[src/rtl/cmb_scan_sequencer.sv]
// cmb_scan_sequencer: steps the rotation stage and sweeps enabled RF-switch channels with one ADC trigger each per position.
// Ports:
//   clk50_in      - 50 MHz system clock
//   rst_n_in      - asynchronous active-low reset
//   start_in      - one-cycle start pulse, honoured only in IDLE without stop_in
//   stop_in       - one-cycle abort pulse
//   zero_in       - clears rot_count_out while IDLE
//   mode_in       - 0 single revolution, 1 continuous (latched at start)
//   ch_mask_in    - enabled channels (latched at start)
//   stp_clk_out   - stepper step clock
//   rot_clk_out   - one-cycle pulse when the position count wraps to 0
//   rot_count_out - current position 0..NUM_POS-1
//   rf_sw_out     - one-hot RF switch select
//   adc_trg_out   - ADC trigger
//   busy_out      - high while a run is in progress
//   done_out      - one-cycle pulse when a single run completes
module cmb_scan_sequencer #(
    parameter int NUM_CH    = 4,
    parameter int CNT_W     = 10,
    parameter int NUM_POS   = 1000,
    parameter int STEP_HI   = 2500,
    parameter int STEP_LO   = 2500,
    parameter int SETTLE    = 5000,
    parameter int SW_SETTLE = 50,
    parameter int TRG_W     = 4
) (
    input  logic              clk50_in,
    input  logic              rst_n_in,
    input  logic              start_in,
    input  logic              stop_in,
    input  logic              zero_in,
    input  logic              mode_in,
    input  logic [NUM_CH-1:0] ch_mask_in,
    output logic              stp_clk_out,
    output logic              rot_clk_out,
    output logic [CNT_W-1:0]  rot_count_out,
    output logic [NUM_CH-1:0] rf_sw_out,
    output logic              adc_trg_out,
    output logic              busy_out,
    output logic              done_out
);
    localparam int CW = NUM_CH > 1 ? $clog2(NUM_CH) : 1;
    localparam logic [2:0] S_IDLE = 3'd0, S_SW = 3'd1, S_TRIG = 3'd2,
                           S_STH = 3'd3, S_STL = 3'd4, S_SET = 3'd5;

    logic [2:0]        state, ns;
    logic [31:0]       tmr, nt;
    logic [CW-1:0]     ch, nc;
    logic [NUM_CH-1:0] mask;
    logic [CNT_W:0]    pos_done;
    logic [CW:0]       ini, fst, nxt;
    logic              mode, pend, pend_n, adv, done_n, start, wrap;

    // {found, index} of the lowest set mask bit at or above lo
    function automatic logic [CW:0] pick(input logic [NUM_CH-1:0] m, input int lo);
        pick = '0;
        for (int i = NUM_CH - 1; i >= 0; i--)
            if (m[i] && i >= lo) pick = {1'b1, CW'(i)};
    endfunction

    assign ini   = pick(ch_mask_in, 0);
    assign fst   = pick(mask, 0);
    assign nxt   = pick(mask, int'(ch) + 1);
    assign start = state == S_IDLE && start_in && !stop_in;
    assign wrap  = rot_count_out == CNT_W'(NUM_POS - 1);

    always_comb begin
        ns     = state;
        nt     = tmr + 32'd1;
        nc     = ch;
        pend_n = pend;
        adv    = 1'b0;
        done_n = 1'b0;
        case (state)
            S_IDLE: begin
                nt = '0;
                if (start) begin
                    ns     = ini[CW] ? S_SW : S_STH;
                    nc     = ini[CW-1:0];
                    pend_n = 1'b0;
                end
            end
            S_SW:
                if (stop_in) ns = S_IDLE;
                else if (tmr == 32'(SW_SETTLE - 1)) begin
                    ns = S_TRIG;
                    nt = '0;
                end
            S_TRIG:
                if (stop_in) ns = S_IDLE;
                else if (tmr == 32'(TRG_W - 1)) begin
                    ns = nxt[CW] ? S_SW : S_STH;
                    nc = nxt[CW-1:0];
                    nt = '0;
                end
            S_STH: begin
                // a stop during the high phase is deferred so the motor finishes the step it began
                if (stop_in) pend_n = 1'b1;
                if (tmr == 32'(STEP_HI - 1)) begin
                    ns = S_STL;
                    nt = '0;
                end
            end
            S_STL:
                if (stop_in && !pend) ns = S_IDLE;
                else if (tmr == 32'(STEP_LO - 1)) begin
                    adv = 1'b1;
                    ns  = pend ? S_IDLE : S_SET;
                    nt  = '0;
                end
            S_SET:
                if (stop_in) ns = S_IDLE;
                else if (tmr == 32'(SETTLE - 1)) begin
                    nt = '0;
                    if (!mode && pos_done == (CNT_W + 1)'(NUM_POS)) begin
                        ns     = S_IDLE;
                        done_n = 1'b1;
                    end else begin
                        ns = fst[CW] ? S_SW : S_STH;
                        nc = fst[CW-1:0];
                    end
                end
            default: ns = S_IDLE;
        endcase
    end

    always_ff @(posedge clk50_in or negedge rst_n_in) begin
        if (!rst_n_in) begin
            state         <= S_IDLE;
            tmr           <= '0;
            ch            <= '0;
            mask          <= '0;
            mode          <= 1'b0;
            pend          <= 1'b0;
            pos_done      <= '0;
            stp_clk_out   <= 1'b0;
            rot_clk_out   <= 1'b0;
            rot_count_out <= '0;
            rf_sw_out     <= '0;
            adc_trg_out   <= 1'b0;
            busy_out      <= 1'b0;
            done_out      <= 1'b0;
        end else begin
            state <= ns;
            tmr   <= nt;
            ch    <= nc;
            pend  <= pend_n;
            if (start) begin
                mask     <= ch_mask_in;
                mode     <= mode_in;
                pos_done <= '0;
            end
            if (adv) begin
                rot_count_out <= wrap ? '0 : rot_count_out + 1'b1;
                pos_done      <= pos_done + 1'b1;
            end else if (state == S_IDLE && zero_in) rot_count_out <= '0;
            // outputs are decoded from the next state so they line up with the state register
            rot_clk_out <= adv && wrap;
            stp_clk_out <= ns == S_STH;
            adc_trg_out <= ns == S_TRIG;
            rf_sw_out   <= (ns == S_SW || ns == S_TRIG) ? NUM_CH'(1) << nc : '0;
            busy_out    <= ns != S_IDLE;
            done_out    <= done_n;
        end
    end
endmodule

[config.mk]
export PLATFORM = ihp-sg13g2
export DESIGN_NAME = cmb_scan_sequencer
export DESIGN_NICKNAME = d
export VERILOG_FILES = /design/src/rtl/cmb_scan_sequencer.sv
export SDC_FILE = /design/constraint.sdc
export NUM_CORES = 1
export LEC_CHECK = 0
export ABC_AREA = 1
export BUFFER_PORTS_ARGS = -buffer_cell sg13g2_buf_1
export CORE_AREA = 30 30 159 162
export CTS_CLUSTER_DIAMETER = 30
export DETAILED_ROUTE_END_ITERATION = 6
export DIE_AREA = 0 0 189 192
export GPL_TIMING_DRIVEN = 0
export RECOVER_POWER = 25
export REMOVE_ABC_BUFFERS = 1
export SETUP_SLACK_MARGIN = 0.2
export SYNTH_ARGS = -nofsm -noshare
export SYNTH_HDL_FRONTEND = slang
export SYNTH_SLANG_ARGS = --single-unit
[constraint.sdc]
create_clock -name clk50_in -period 3.2 [get_ports clk50_in]
set_input_delay 0.64 -clock clk50_in [delete_from_list [all_inputs] [get_ports clk50_in]]
set_output_delay 0.64 -clock clk50_in [all_outputs]
set_load 0.02 [all_outputs]
Yosys cells after proc, flatten, opt, wreduce, memory -nomap -nowiden. Index checks and enable logic that the tools add are counted.

Output and inout port bits: 19. Bits in registers: 73. Bits of input ports: 10. Word-level logic and storage cells: 119.

Equality and inequality tests: 16. $lt $le $gt $ge: 4. Mux-type cells: 60. Shift operators: 1. Reduce and logical (&&, ||, !) cells: 20. Add/subtract/negate cells: 4.

Operators with widths (number): $mux W32 (8); $pmux W32 S6 (1); $mux W3 (23); $add A32 B1 Y32 const B (1); $eq A32 B12 Y1 const B (1); $eq A32 B13 Y1 const B (1); $eq A32 B2 Y1 const B (1); $eq A32 B6 Y1 const B (1); $mux W10 (3); $mux W11 (2); $mux W2 (10); $pmux W3 S6 (1); $eq A3 B2 Y1 const B (4); $add A11 B1 Y11 const B (1); $eq A11 B10 Y1 const B (1); $add A10 B1 Y10 const B (1); $eq A10 B10 Y1 const B (1); $logic_and A1 B1 Y1 (10); $mux W1 (9); $eq A3 B1 Y1 const B (2); $eq A3 B3 Y1 const B (2); $ge A1 B3 Y1 const A (2); $ge A2 B3 Y1 const A (2); $pmux W2 S3 (1); other kinds (11) (16).

Longest topological paths before layout. Gate-level depths: netlist of run 1.

Depth in word-level cells: 14. Depth in mapped cells: 19. Gate-level depth less buffers: 19.

Worst setup path before layout of run 1. OpenSTA, ideal clock, no wires.

Kind: in2reg. Start point: input stop_in. End point: register rf_sw_out[0]. Required time: 3.079 ns. Buffers on the path: 1. Stages: 12. Arrival time: 1.583 ns. Setup slack: 1.495 ns. Library setup time: 0.121 ns. Cells stage by stage: buf_1 inv_1 nand3_1 nor2_1 nand2_1 o21ai_1 a21oi_1 nand2_1 nand2_2 nand2_1 nand2b_1 nor2_1.

Cells in the longest elaborated chain, start to end: 7. Elaborated cells on any way between the ends: 18. Classes of those cells: eq/ne (2); shift (1); mux (11); reduce/logical (4).

Ends and longest elaborated chain: start, declared (line 30) `input logic stop_in,`; $logic_not A1 Y1 (line 64) `assign start = state == S_IDLE && start_in && !stop_in;`; $logic_and A1 B1 Y1 (line 64); $mux W3 (line 77) `if (start) begin`; $pmux W3 S6 (*) (line 74) `case (state)`; named net ns[1] (line 46) `logic [2:0] state, ns;`; $eq A3 B1 Y1 / $eq A3 B2 Y1 (equally long branches) (line 161) `rf_sw_out <= (ns == S_SW || ns == S_TRIG) ? NUM_CH'(1) << nc : '0;`; $logic_or A1 B1 Y1 (*) (line 161); $mux W4 (*) (line 161); end signal, assigned (line 161); end, declared (line 37) `output logic [NUM_CH-1:0] rf_sw_out,`.

Mark *: on every way through the listed nets, which the timed path passes. The rest lies on a longest branch. A chain may end at the register's enable or synchronous reset.

Final worst setup path of run 1.
Start point: register state[2]. End point: register rf_sw_out[3].

Cells in the longest elaborated chain, start to end: 8. Elaborated cells on any way between the ends: 26. Classes of those cells: eq/ne (7); shift (1); mux (14); reduce/logical (4).

Ends and longest elaborated chain: start, declared (line 46); start signal, assigned (line 144) `state <= ns;`; $logic_not A3 Y1 (line 64, 74); $logic_and A1 B1 Y1 (2 in a row) (line 64); $mux W3 (line 77); $pmux W3 S6 (*) (line 74); named net ns[1] (line 46); $eq A3 B1 Y1 / $eq A3 B2 Y1 (equally long branches) (line 161); $logic_or A1 B1 Y1 (*) (line 161); $mux W4 (*) (line 161).

Marked as above.

==> results.py, run 1 <==
metrics = {
    "layout": {
        "n_antenna_cell": 0,
        "fin_area_um2": 8070,
        "drive_gt1_share_pct": 6.95,
        "post-route-util_pct": 48.8,
        "final_cell_mix": "inv_1 (107), nor2_1 (79), dfrbpq_1 (73)",
        "final_common_cell": "inv_1",
        "fillers": 988,
        "final_nets": 609,
        "syn2layout_area_growth_pct": 10.1,
    },
    "global_route": {
        "grt_use_total_pct": 5.14,
        "overflow": 0,
        "grt_pass1_wl_um": 21800,
        "grt_max_degree": 17,
        "grt_pass1_vias": 3695,
        "antenna_found_initial": 0,
    },
    "clock_network": {
        "cts_tree": "built",
        "holdBufCountCts": 0,
        "clockRootBuffer": "buf_4",
        "cts_resized": 0,
        "numClockSinks": 73,
        "clk_pin_slew_ns": 0.03,
        "post-cts-setup-buffer-count": 0,
        "cts_buffers": 17,
        "h-tree-depth": 4,
        "clock_latency_ns": 0.34,
        "cts_buffer_depth": 2,
    },
    "synthesis": {
        "seq_area_frac_synth_pct": 48.8,
        "netlist.area_leader.share_pct": 48.8,
        "ys_types": 30,
        "yosys_most_used_dff": "dfrbpq_1",
        "yosysTopAreaCell": "dfrbpq_1",
        "synthTopCellsByArea": "dfrbpq_1 (49%), nor2_1 (7.8%), inv_1 (7.4%), nand2_1 (7.0%), nand3_1 (4.6%)",
        "yosysWarnings": 1,
        "ys_seq_elements": 73,
        "syn_area_um2": 7330,
        "avgSynthCellArea_um2": 13.7,
        "netlist_instances": 536,
    },
    "placement": {
        "post-place-ws_ns": 0.989,
        "port_buffers": 28,
        "dp_hpwl_um": 10300,
        "postPlaceCellArea_um2": 7640,
        "gp_congestion": 0.503,
    },
    "setup_path": {
        "r2r-start": "state[2]$_DFF_PN0_",
        "startpoint_type": "flip-flop",
        "r2r_end": "rf_sw_out[3]$_DFF_PN0_",
        "crit_path_end_kind": "flip-flop",
        "crit_path_start": "state[2]$_DFF_PN0_",
        "reg2reg_depth": 16,
        "rrSetupSlack_ns": 1.06,
        "path_class": "flip-flop to flip-flop",
        "cp_max_fo": 8,
        "critPathRequiredTime_ns": 3.41,
        "critPathCapture": "rf_sw_out[3]$_DFF_PN0_",
        "worstPathArrival_ns": 2.35,
    },
    "run_status": {
        "status": "complete, but fails checks",
        "violations": "fanout limit",
    },
    "detailed_routing": {
        "num_vias": 3637,
        "ant_nets": 0,
        "drt-pass1-iter-count": 4,
        "drt_iter0_drc": 186,
        "wl_um": 13100,
        "wl_per_cell_um": 21.7,
        "drc": 0,
        "via_per_inst": 6.02,
    },
    "sta": {
        "hold_violations": 0,
        "worst_slack_ns": 1.06,
        "fmax_mhz": 467,
        "slew_viol_final": 0,
        "finalCritPeriodShare_pct": 66.9,
        "rsz0062_at_grt": "false",
        "drv_fanout": 1,
        "slew_headroom_pct": 89.0,
        "totalNegativeSetupSlack_ns": 0,
        "min_period_ns": 2.14,
        "fin_skew_ns": 0.0104,
        "worst_slew_pin_slew_ns": 0.276,
        "setup_viol": 0,
    },
    "floorplan": {
        "coreArea_um2": 16500,
        "start_util_pct": 44.3,
        "nWellTaps": 0,
        "rows": 34,
        "die_w_um": 189,
        "die_y_um": 192,
        "dieArea_um2": 36300,
        "io_pins": 29,
    },
    "pwr": {
        "p_leak_uw": 0.560,
        "power_uw": 2100,
        "ir_drop_mv": 3.18,
        "p_per_area_nw_per_um2": 260,
    },
    "worst_hold_path": {
        "hold_path_class": "flip-flop to flip-flop",
    },
    "run": {
        "drv_cap": 0,
    },
}
[cell usage after synthesis (5+ instances only)]
library cell	n
nor4_1	12
nor3_1	37
nand2_1	71
inv_1	100
nor2b_1	6
o21ai_1	33
nand3_1	37
nor2_1	79
nand2b_1	5
nand4_1	10
nand2_2	8
dfrbpq_1	73
and2_1	6
a21oi_1	24
nor2_2	6
nor3_2	5
[worst max-delay path, stage by stage (launching register included)]
cell and delay [ns]:
dfrbpq_1 0.24, nor2_1 0.08, nand2_1 0.24, inv_4 0.04, buf_1 0.19, nand3_1 0.11
buf_1 0.14, buf_1 0.17, nor2_1 0.14, nand2_1 0.12, o21ai_1 0.11, a21oi_1 0.10
nand2_1 0.10, nand2_2 0.06, nand2_1 0.06, nand2_1 0.07, nor2_1 0.06
[per-stage QoR]
stage,std cells,hold slack [ns]
2_1_floorplan,531,0.271
3_3_place_gp,559,0.285
3_5_place_dp,580,0.290
4_1_cts,604,0.300
5_1_grt,604,0.315
6_report,604,0.297
[cells by family after synthesis]
group | count (synthesis) | share of synthesized area [%]
compound gates | 60 | 7.60
mux | 1 | 0.248
flops | 73 | 48.8
buf+inv | 109 | 8.52
simple gates | 290 | 34.2
xor+xnor | 3 | 0.594
[flip-flops by register name, indices dropped and copies added (netlist names)]
name,flops
rot_clk_out,1
rf_sw_out,4
mode,1
tmr,32
adc_trg_out,1
mask,4
pos_done,11
pend,1
stp_clk_out,1
done_out,1
state,3
ch,2
busy_out,1
rot_count_out,10
[per-layer routing]
| metal | vias to the layer above | wire length [µm] | global-route usage (%) |
|---|---|---|---|
| Metal5 | - | 0 | 0 |
| Metal3 | 70 | 5740 | 8.09 |
| Metal4 | 0 | 350 | 0 |
| Metal2 | 1650 | 7040 | 13.1 |
| Metal1 | 1917 | - | - |
[worst min path at each step]
stage / endpoint / startpoint / cells after the start / slack [ns]
2_1_floorplan: tmr[0]$_DFF_PN0_ / tmr[0]$_DFF_PN0_ / 1 / 0.27
3_3_place_gp: tmr[21]$_DFF_PN0_ / tmr[21]$_DFF_PN0_ / 2 / 0.29
3_5_place_dp: tmr[21]$_DFF_PN0_ / tmr[21]$_DFF_PN0_ / 2 / 0.29
4_1_cts: tmr[21]$_DFF_PN0_ / tmr[21]$_DFF_PN0_ / 2 / 0.30
5_1_grt: tmr[0]$_DFF_PN0_ / tmr[0]$_DFF_PN0_ / 1 / 0.32
6_report: tmr[0]$_DFF_PN0_ / tmr[0]$_DFF_PN0_ / 1 / 0.30
[final cells by class]
cell class / count / area, µm² / area share (%)
clock buffers: 17 / 392 / 4.86
clock inverters: 7 / 38.1 / 0.472
inverters: 104 / 581 / 7.20
multi-input cells: 354 / 3120 / 38.7
flip-flops and latches: 73 / 3580 / 44.3
repair buffers: 49 / 356 / 4.41
[power by group]
part / switching, µW / internal, µW
logic: 109 / 47.5
registers: 17.9 / 1290
clock network: 247 / 383
Power figures use the tool's default switching activity.
==> inputs of run 2 (changes only) <==
--- a/config.mk
+++ b/config.mk
@@ -12,6 +12,7 @@
 export DETAILED_ROUTE_END_ITERATION = 6
 export DIE_AREA = 0 0 189 192
 export GPL_TIMING_DRIVEN = 0
+export PLACE_DENSITY = 0.65
 export RECOVER_POWER = 25
 export REMOVE_ABC_BUFFERS = 1
 export SETUP_SLACK_MARGIN = 0.2
==> constraint.sdc (replaced) <==
create_clock -name clk50_in -period 1.75 [get_ports clk50_in]
set_input_delay 0.35 -clock clk50_in [delete_from_list [all_inputs] [get_ports clk50_in]]
set_output_delay 0.35 -clock clk50_in [all_outputs]
set_load 0.02 [all_outputs]
==> run 2 against run 1 <==
Net effect: the flow still finishes with violations (fanout limit); wire length up 21%; combinational power rose to 2.6 times the previous value; clock-buffer cell count unchanged; design area up 19%; global-route usage up 0.42 points; clock skew up 0.0015 ns; register-to-register slack worse by 0.99 ns; final cell count up 18%.
==> results.py, run 2 (synthesized netlist as in run 1, its figures left out) <==
metrics = {
    "run_status": {
        "status": "complete, but fails checks",
        "violations": "fanout limit",
    },
    "sta": {
        "slew_viol_final": 0,
        "fin_skew_ns": 0.0119,
        "fmax_mhz": 594,
        "setup_viol": 0,
        "worst_slew_pin_slew_ns": 0.279,
        "finalCritPeriodShare_pct": 96.2,
        "min_period_ns": 1.68,
        "hold_violations": 0,
        "drv_fanout": 1,
        "rsz0062_at_grt": "true",
        "slew_headroom_pct": 88.9,
    },
    "setup_path": {
        "crit_top_cell": "buf_1",
        "crit_path_start": "tmr[5]$_DFF_PN0_",
        "startpoint_type": "flip-flop",
        "slowest_stage": "dfrbpq_1",
        "critPathCapture": "tmr[20]$_DFF_PN0_",
        "critPathRequiredTime_ns": 1.98,
        "r2r_end": "tmr[20]$_DFF_PN0_",
        "cp.depth": 16,
        "r2r-start": "tmr[5]$_DFF_PN0_",
        "reg2reg_depth": 16,
        "crit_path_end_kind": "flip-flop",
        "path_cells": "nand2_2, inv_1, nand4_1, nor3_2, nand3_1, buf_1, buf_1, buf_1, buf_1, buf_1, buf_1, buf_1, buf_1, buf_1, buf_1, and3_1",
        "crit_family": "buffers and inverters",
        "cpPeakStageDelay_ns": 0.22,
        "path_class": "flip-flop to flip-flop",
        "cp_max_fo": 3,
        "worstPathArrival_ns": 1.91,
        "rrSetupSlack_ns": 0.07,
        "worst-path-buf-inv": 11,
    },
    "placement": {
        "dp_cells": 580,
        "dp_hpwl_um": 10300,
        "gp_congestion": 0.503,
        "port_buffers": 28,
        "postPlaceCellArea_um2": 7640,
    },
    "detailed_routing": {
        "num_vias": 4200,
        "drt_iter0_drc": 262,
        "drt-pass1-iter-count": 4,
        "drc": 0,
        "ant_nets": 0,
        "via_per_inst": 5.92,
        "wl_per_cell_um": 22.4,
        "wl_metal2_um": 8860,
        "dr_wl_metal4_um": 840,
        "wl_um": 15900,
        "dr_wl_metal3_um": 6210,
    },
    "clock_network": {
        "cts_buffers": 17,
        "cts_buffer_depth": 2,
        "holdBufCountCts": 0,
        "clk_pin_slew_ns": 0.03,
        "clock_latency_ns": 0.34,
        "numClockSinks": 73,
        "h-tree-depth": 4,
        "clockRootBuffer": "buf_4",
        "cts_tree": "built",
    },
    "global_route": {
        "overflow": 0,
        "grt_use_total_pct": 5.56,
        "grt_pass1_vias": 3944,
        "antenna_found_initial": 0,
        "grt_pass1_wl_um": 23600,
        "grt_max_degree": 17,
    },
    "layout": {
        "fin_area_um2": 9570,
        "n_antenna_cell": 0,
        "drive_gt1_share_pct": 23.9,
        "largest-register": "tmr",
        "layoutNonFillerInstCount": 710,
        "final_cell_mix": "buf_1 (134), inv_1 (93), dfrbpq_1 (57)",
        "final_nets": 715,
        "largest_reg_flops": 32,
        "reg_top3": "tmr x32, pos_done x11, rot_count_out x10",
        "final_common_cell": "buf_1",
        "syn2layout_area_growth_pct": 30.6,
    },
    "floorplan": {
        "dieArea_um2": 36300,
        "start_util_pct": 44.3,
        "io_pins": 29,
        "coreArea_um2": 16500,
        "die_y_um": 192,
        "nWellTaps": 0,
        "rows": 34,
        "die_w_um": 189,
    },
    "run": {
        "drv_cap": 0,
    },
    "pwr": {
        "ir_drop_mv": 6.71,
        "p_per_area_nw_per_um2": 414,
        "p_leak_uw": 0.492,
    },
    "worst_hold_path": {
        "hold_path_class": "primary input to flip-flop",
    },
}
[run 2: power breakdown]
part           switching, µW  internal (µW)  total [µW]
clock network            464            701        1170
registers               29.8           2360        2390
logic                    255            151         406
[run 2: worst reg2reg max path, stage delays in order (launching register included)]
cell	delay (ns)
dfrbpq_1	0.22
nand2_2	0.08
inv_1	0.06
nand4_1	0.17
nor3_2	0.12
nand3_1	0.17
buf_1	0.10
buf_1	0.06
buf_1	0.06
buf_1	0.07
buf_1	0.06
buf_1	0.06
buf_1	0.06
buf_1	0.06
buf_1	0.06
buf_1	0.06
and3_1	0.08
[run 2: timing repair]
item,CTS,global route
setup buffers,63,43
endpoints found under the hold margin,0,0
endpoints found under the setup margin,45,55
pin swaps,32,45
resized for setup,51,101
[run 2: routing by layer]
metal	share of wire (%)	vias up	global-route usage [%]
Metal5	0	-	0
Metal4	5.3	0	0.160
Metal3	39	166	8.36
Metal2	56	1899	14.5
Metal1	-	2135	-
[run 2: area by class of cell]
| type | count | area [µm²] |
|---|---|---|
| Timing Repair Buffer | 155 | 1390 |
| Fill cell | 899 | 6960 |
| Inverter | 104 | 639 |
| Clock inverter | 7 | 38.1 |
| Multi-Input combinational cell | 354 | 3510 |
| Sequential cell | 73 | 3610 |
| Clock buffer | 17 | 392 |
[run 2: metrics by stage]
step	utilization, %	hold slack (ns)	setup slack [ns]	TNS [ns]	power [µW]
after floorplan	-	0.271	0.149	0	2590
after global placement	45.3	0.285	-0.612	-45.80	2690
after detailed placement	46.2	0.290	-0.315	-3.19	2710
after CTS	52.9	0.190	0.122	0	3920
after global routing	57.9	0.160	-0.0594	-0.214	4100
final	57.9	0.198	0.0665	0	3970
[run 2: how the worst min path moves through the flow]
stage,from,endpoint,slack [ns],cells past startpoint
after detailed placement,tmr[21]$_DFF_PN0_,tmr[21]$_DFF_PN0_,0.29,2
after CTS,mode_in,mode$_DFFE_PN0P_,0.19,2
after global routing,mode_in,mode$_DFFE_PN0P_,0.16,2
after floorplan,tmr[0]$_DFF_PN0_,tmr[0]$_DFF_PN0_,0.27,1
after global placement,tmr[21]$_DFF_PN0_,tmr[21]$_DFF_PN0_,0.29,2
final,mode_in,mode$_DFFE_PN0P_,0.20,2
==> inputs of run 3 (changes only) <==
--- a/config.mk
+++ b/config.mk
@@ -7,12 +7,14 @@
 export LEC_CHECK = 0
 export ABC_AREA = 1
 export BUFFER_PORTS_ARGS = -buffer_cell sg13g2_buf_1
-export CORE_AREA = 30 30 159 162
+export CELL_PAD_IN_SITES_DETAIL_PLACEMENT = 1
+export CELL_PAD_IN_SITES_GLOBAL_PLACEMENT = 2
+export CORE_AREA = 30 30 210 213
 export CTS_CLUSTER_DIAMETER = 30
 export DETAILED_ROUTE_END_ITERATION = 6
-export DIE_AREA = 0 0 189 192
+export DIE_AREA = 0 0 240 243
 export GPL_TIMING_DRIVEN = 0
-export PLACE_DENSITY = 0.65
+export PLACE_DENSITY_LB_ADDON = 0.1
 export RECOVER_POWER = 25
 export REMOVE_ABC_BUFFERS = 1
 export SETUP_SLACK_MARGIN = 0.2
==> run 3 against run 2 <==
Net effect: the flow still finishes with violations (fanout limit); die area increased by 61%; clock-buffer cell count unchanged; fmax decreased by 1.2%; critical path depth increased by 1; clock skew decreased by 0.0047 ns; worst hold slack improved by 0.041 ns; design area increased by 7.0%; highest routed layer is now Metal5.
==> results.py, run 3 (synthesized netlist as in run 1, its figures left out) <==
metrics = {
    "run_status": {
        "status": "complete, but fails checks",
        "violations": "fanout limit",
    },
    "placement": {
        "dp_hpwl_um": 13600,
        "postPlaceCellArea_um2": 7640,
        "port_buffers": 28,
        "post-place-ws_ns": -0.588,
        "gp_congestion": 0.491,
    },
    "floorplan": {
        "die_w_um": 240,
        "io_pins": 29,
        "die_y_um": 243,
        "dieArea_um2": 58300,
        "rows": 48,
        "start_util_pct": 22.5,
        "nWellTaps": 0,
        "coreArea_um2": 32600,
    },
    "setup_path": {
        "rrSetupSlack_ns": 0.05,
        "reg2reg_depth": 17,
        "startpoint_type": "flip-flop",
        "path_class": "flip-flop to flip-flop",
        "worstPathArrival_ns": 1.89,
        "r2r-start": "tmr[0]$_DFF_PN0_",
        "cp_max_fo": 4,
        "crit_top_cell": "nand2_2",
        "r2r_end": "rf_sw_out[2]$_DFF_PN0_",
        "slowest_stage": "dfrbpq_2",
        "cpPeakStageDelay_ns": 0.19,
        "crit_path_end_kind": "flip-flop",
        "critPathCapture": "rf_sw_out[2]$_DFF_PN0_",
        "crit_path_start": "tmr[0]$_DFF_PN0_",
        "path_cells": "nand2_2, buf_2, buf_1, nor2_2, inv_2, nor4_2, nand2_2, buf_2, o21ai_1, nand2_1, nand2_2, buf_1, nand2_2, nand2_2, nand2_1, nand2b_1, nor2_2",
        "critPathRequiredTime_ns": 1.94,
    },
    "clock_network": {
        "numClockSinks": 73,
        "cts_buffer_depth": 2,
        "holdBufCountCts": 0,
        "clockRootBuffer": "buf_8",
        "cts_buffers": 17,
        "h-tree-depth": 4,
        "clock_latency_ns": 0.30,
        "clk_pin_slew_ns": 0.03,
        "cts_tree": "built",
    },
    "layout": {
        "fin_area_um2": 10200,
        "largest-register": "tmr",
        "final_common_cell": "buf_1",
        "post-route-util_pct": 31.4,
        "drive_gt1_share_pct": 29.4,
        "final_cell_mix": "buf_1 (131), inv_1 (88), nand2_1 (54), dfrbpq_1 (54), nor2_1 (45)",
        "syn2layout_area_growth_pct": 39.8,
        "reg_top3": "tmr x32, pos_done x11, rot_count_out x10",
        "final_nets": 736,
        "n_antenna_cell": 0,
        "largest_reg_flops": 32,
        "fillers": 2417,
    },
    "sta": {
        "fin_skew_ns": 0.00722,
        "setup_viol": 0,
        "finalCritPeriodShare_pct": 97.4,
        "worst_slack_ns": 0.0463,
        "rsz0062_at_grt": "true",
        "slew_viol_final": 0,
        "hold_violations": 0,
        "min_period_ns": 1.70,
        "worst_slew_pin_slew_ns": 0.298,
        "fmax_mhz": 587,
        "slew_headroom_pct": 88.1,
        "drv_fanout": 1,
    },
    "detailed_routing": {
        "drt-pass1-iter-count": 4,
        "drt_iter0_drc": 104,
        "wl_um": 19300,
        "wl_per_cell_um": 26.4,
        "ant_nets": 0,
        "via_per_inst": 5.51,
        "num_vias": 4025,
        "drc": 0,
    },
    "global_route": {
        "grt_pass1_vias": 4315,
        "grt_max_degree": 17,
        "grt_pass1_wl_um": 29300,
        "antenna_found_initial": 0,
        "grt_use_total_pct": 4.47,
        "overflow": 0,
    },
    "pwr": {
        "p_per_area_nw_per_um2": 476,
        "ir_drop_mv": 12.2,
        "p_leak_uw": 1.39,
    },
    "worst_hold_path": {
        "hold_path_class": "primary input to flip-flop",
    },
    "run": {
        "drv_cap": 0,
    },
}
-- run 3: worst min-delay path by stage --
stage	startpoint	endpoint	slack, ns	cells past startpoint
2_1_floorplan	tmr[0]$_DFF_PN0_	tmr[0]$_DFF_PN0_	0.27	1
3_3_place_gp	tmr[21]$_DFF_PN0_	tmr[21]$_DFF_PN0_	0.29	2
3_5_place_dp	tmr[21]$_DFF_PN0_	tmr[21]$_DFF_PN0_	0.29	2
4_1_cts	mode_in	mode$_DFFE_PN0P_	0.22	2
5_1_grt	mode_in	mode$_DFFE_PN0P_	0.22	2
6_report	mode_in	mode$_DFFE_PN0P_	0.24	2
-- run 3: worst max-delay path, delay by kind of cell (launching register included) --
kind                   cells  cell delay [ns]
buffers and inverters      5             0.40
DFF                        1             0.19
AOI/OAI and AO/OA          1             0.08
and+or+nand+nor           11             0.90
-- run 3: what timing repair did --
action                                 4_1_cts  5_1_grt
pin swaps                                   60       58
setup endpoints to repair                   58       58
setup buffers                               97       30
gates resized for setup                    115       74
endpoints found under the hold margin        0        0
gates cloned                                 0        0
-- run 3: metrics by stage --
| step | total power, µW | std cells | hold slack, ns | TNS, ns |
|---|---|---|---|---|
| after floorplan | 2590 | 531 | 0.271 | 0 |
| after detailed placement | 2740 | 580 | 0.294 | -12.15 |
| after CTS | 4860 | 701 | 0.223 | 0 |
| after global placement | 2730 | 559 | 0.286 | -72.24 |
| final | 4880 | 731 | 0.239 | 0 |
| after global routing | 5060 | 731 | 0.218 | -1.05 |
-- run 3: layout make-up --
class	count	area (µm²)	share of cell area, %
clock inverter	7	38.1	0.372
timing repair buffer	176	1640	16.0
multi-input combinational	354	3570	34.9
sequential	73	3610	35.3
inverter	104	633	6.18
clock buffer	17	749	7.32
-- run 3: per-layer routing --
metal	global-route usage [%]	wire, µm
Metal2	11.2	10600
Metal3	7.16	8510
Metal4	0	166
Metal5	0	6
-- run 3: power by group --
group | internal, µW | switching [µW] | total, µW
Combinational | 201 | 285 | 486
Sequential | 2370 | 35.2 | 2400
Clock | 1380 | 607 | 1990
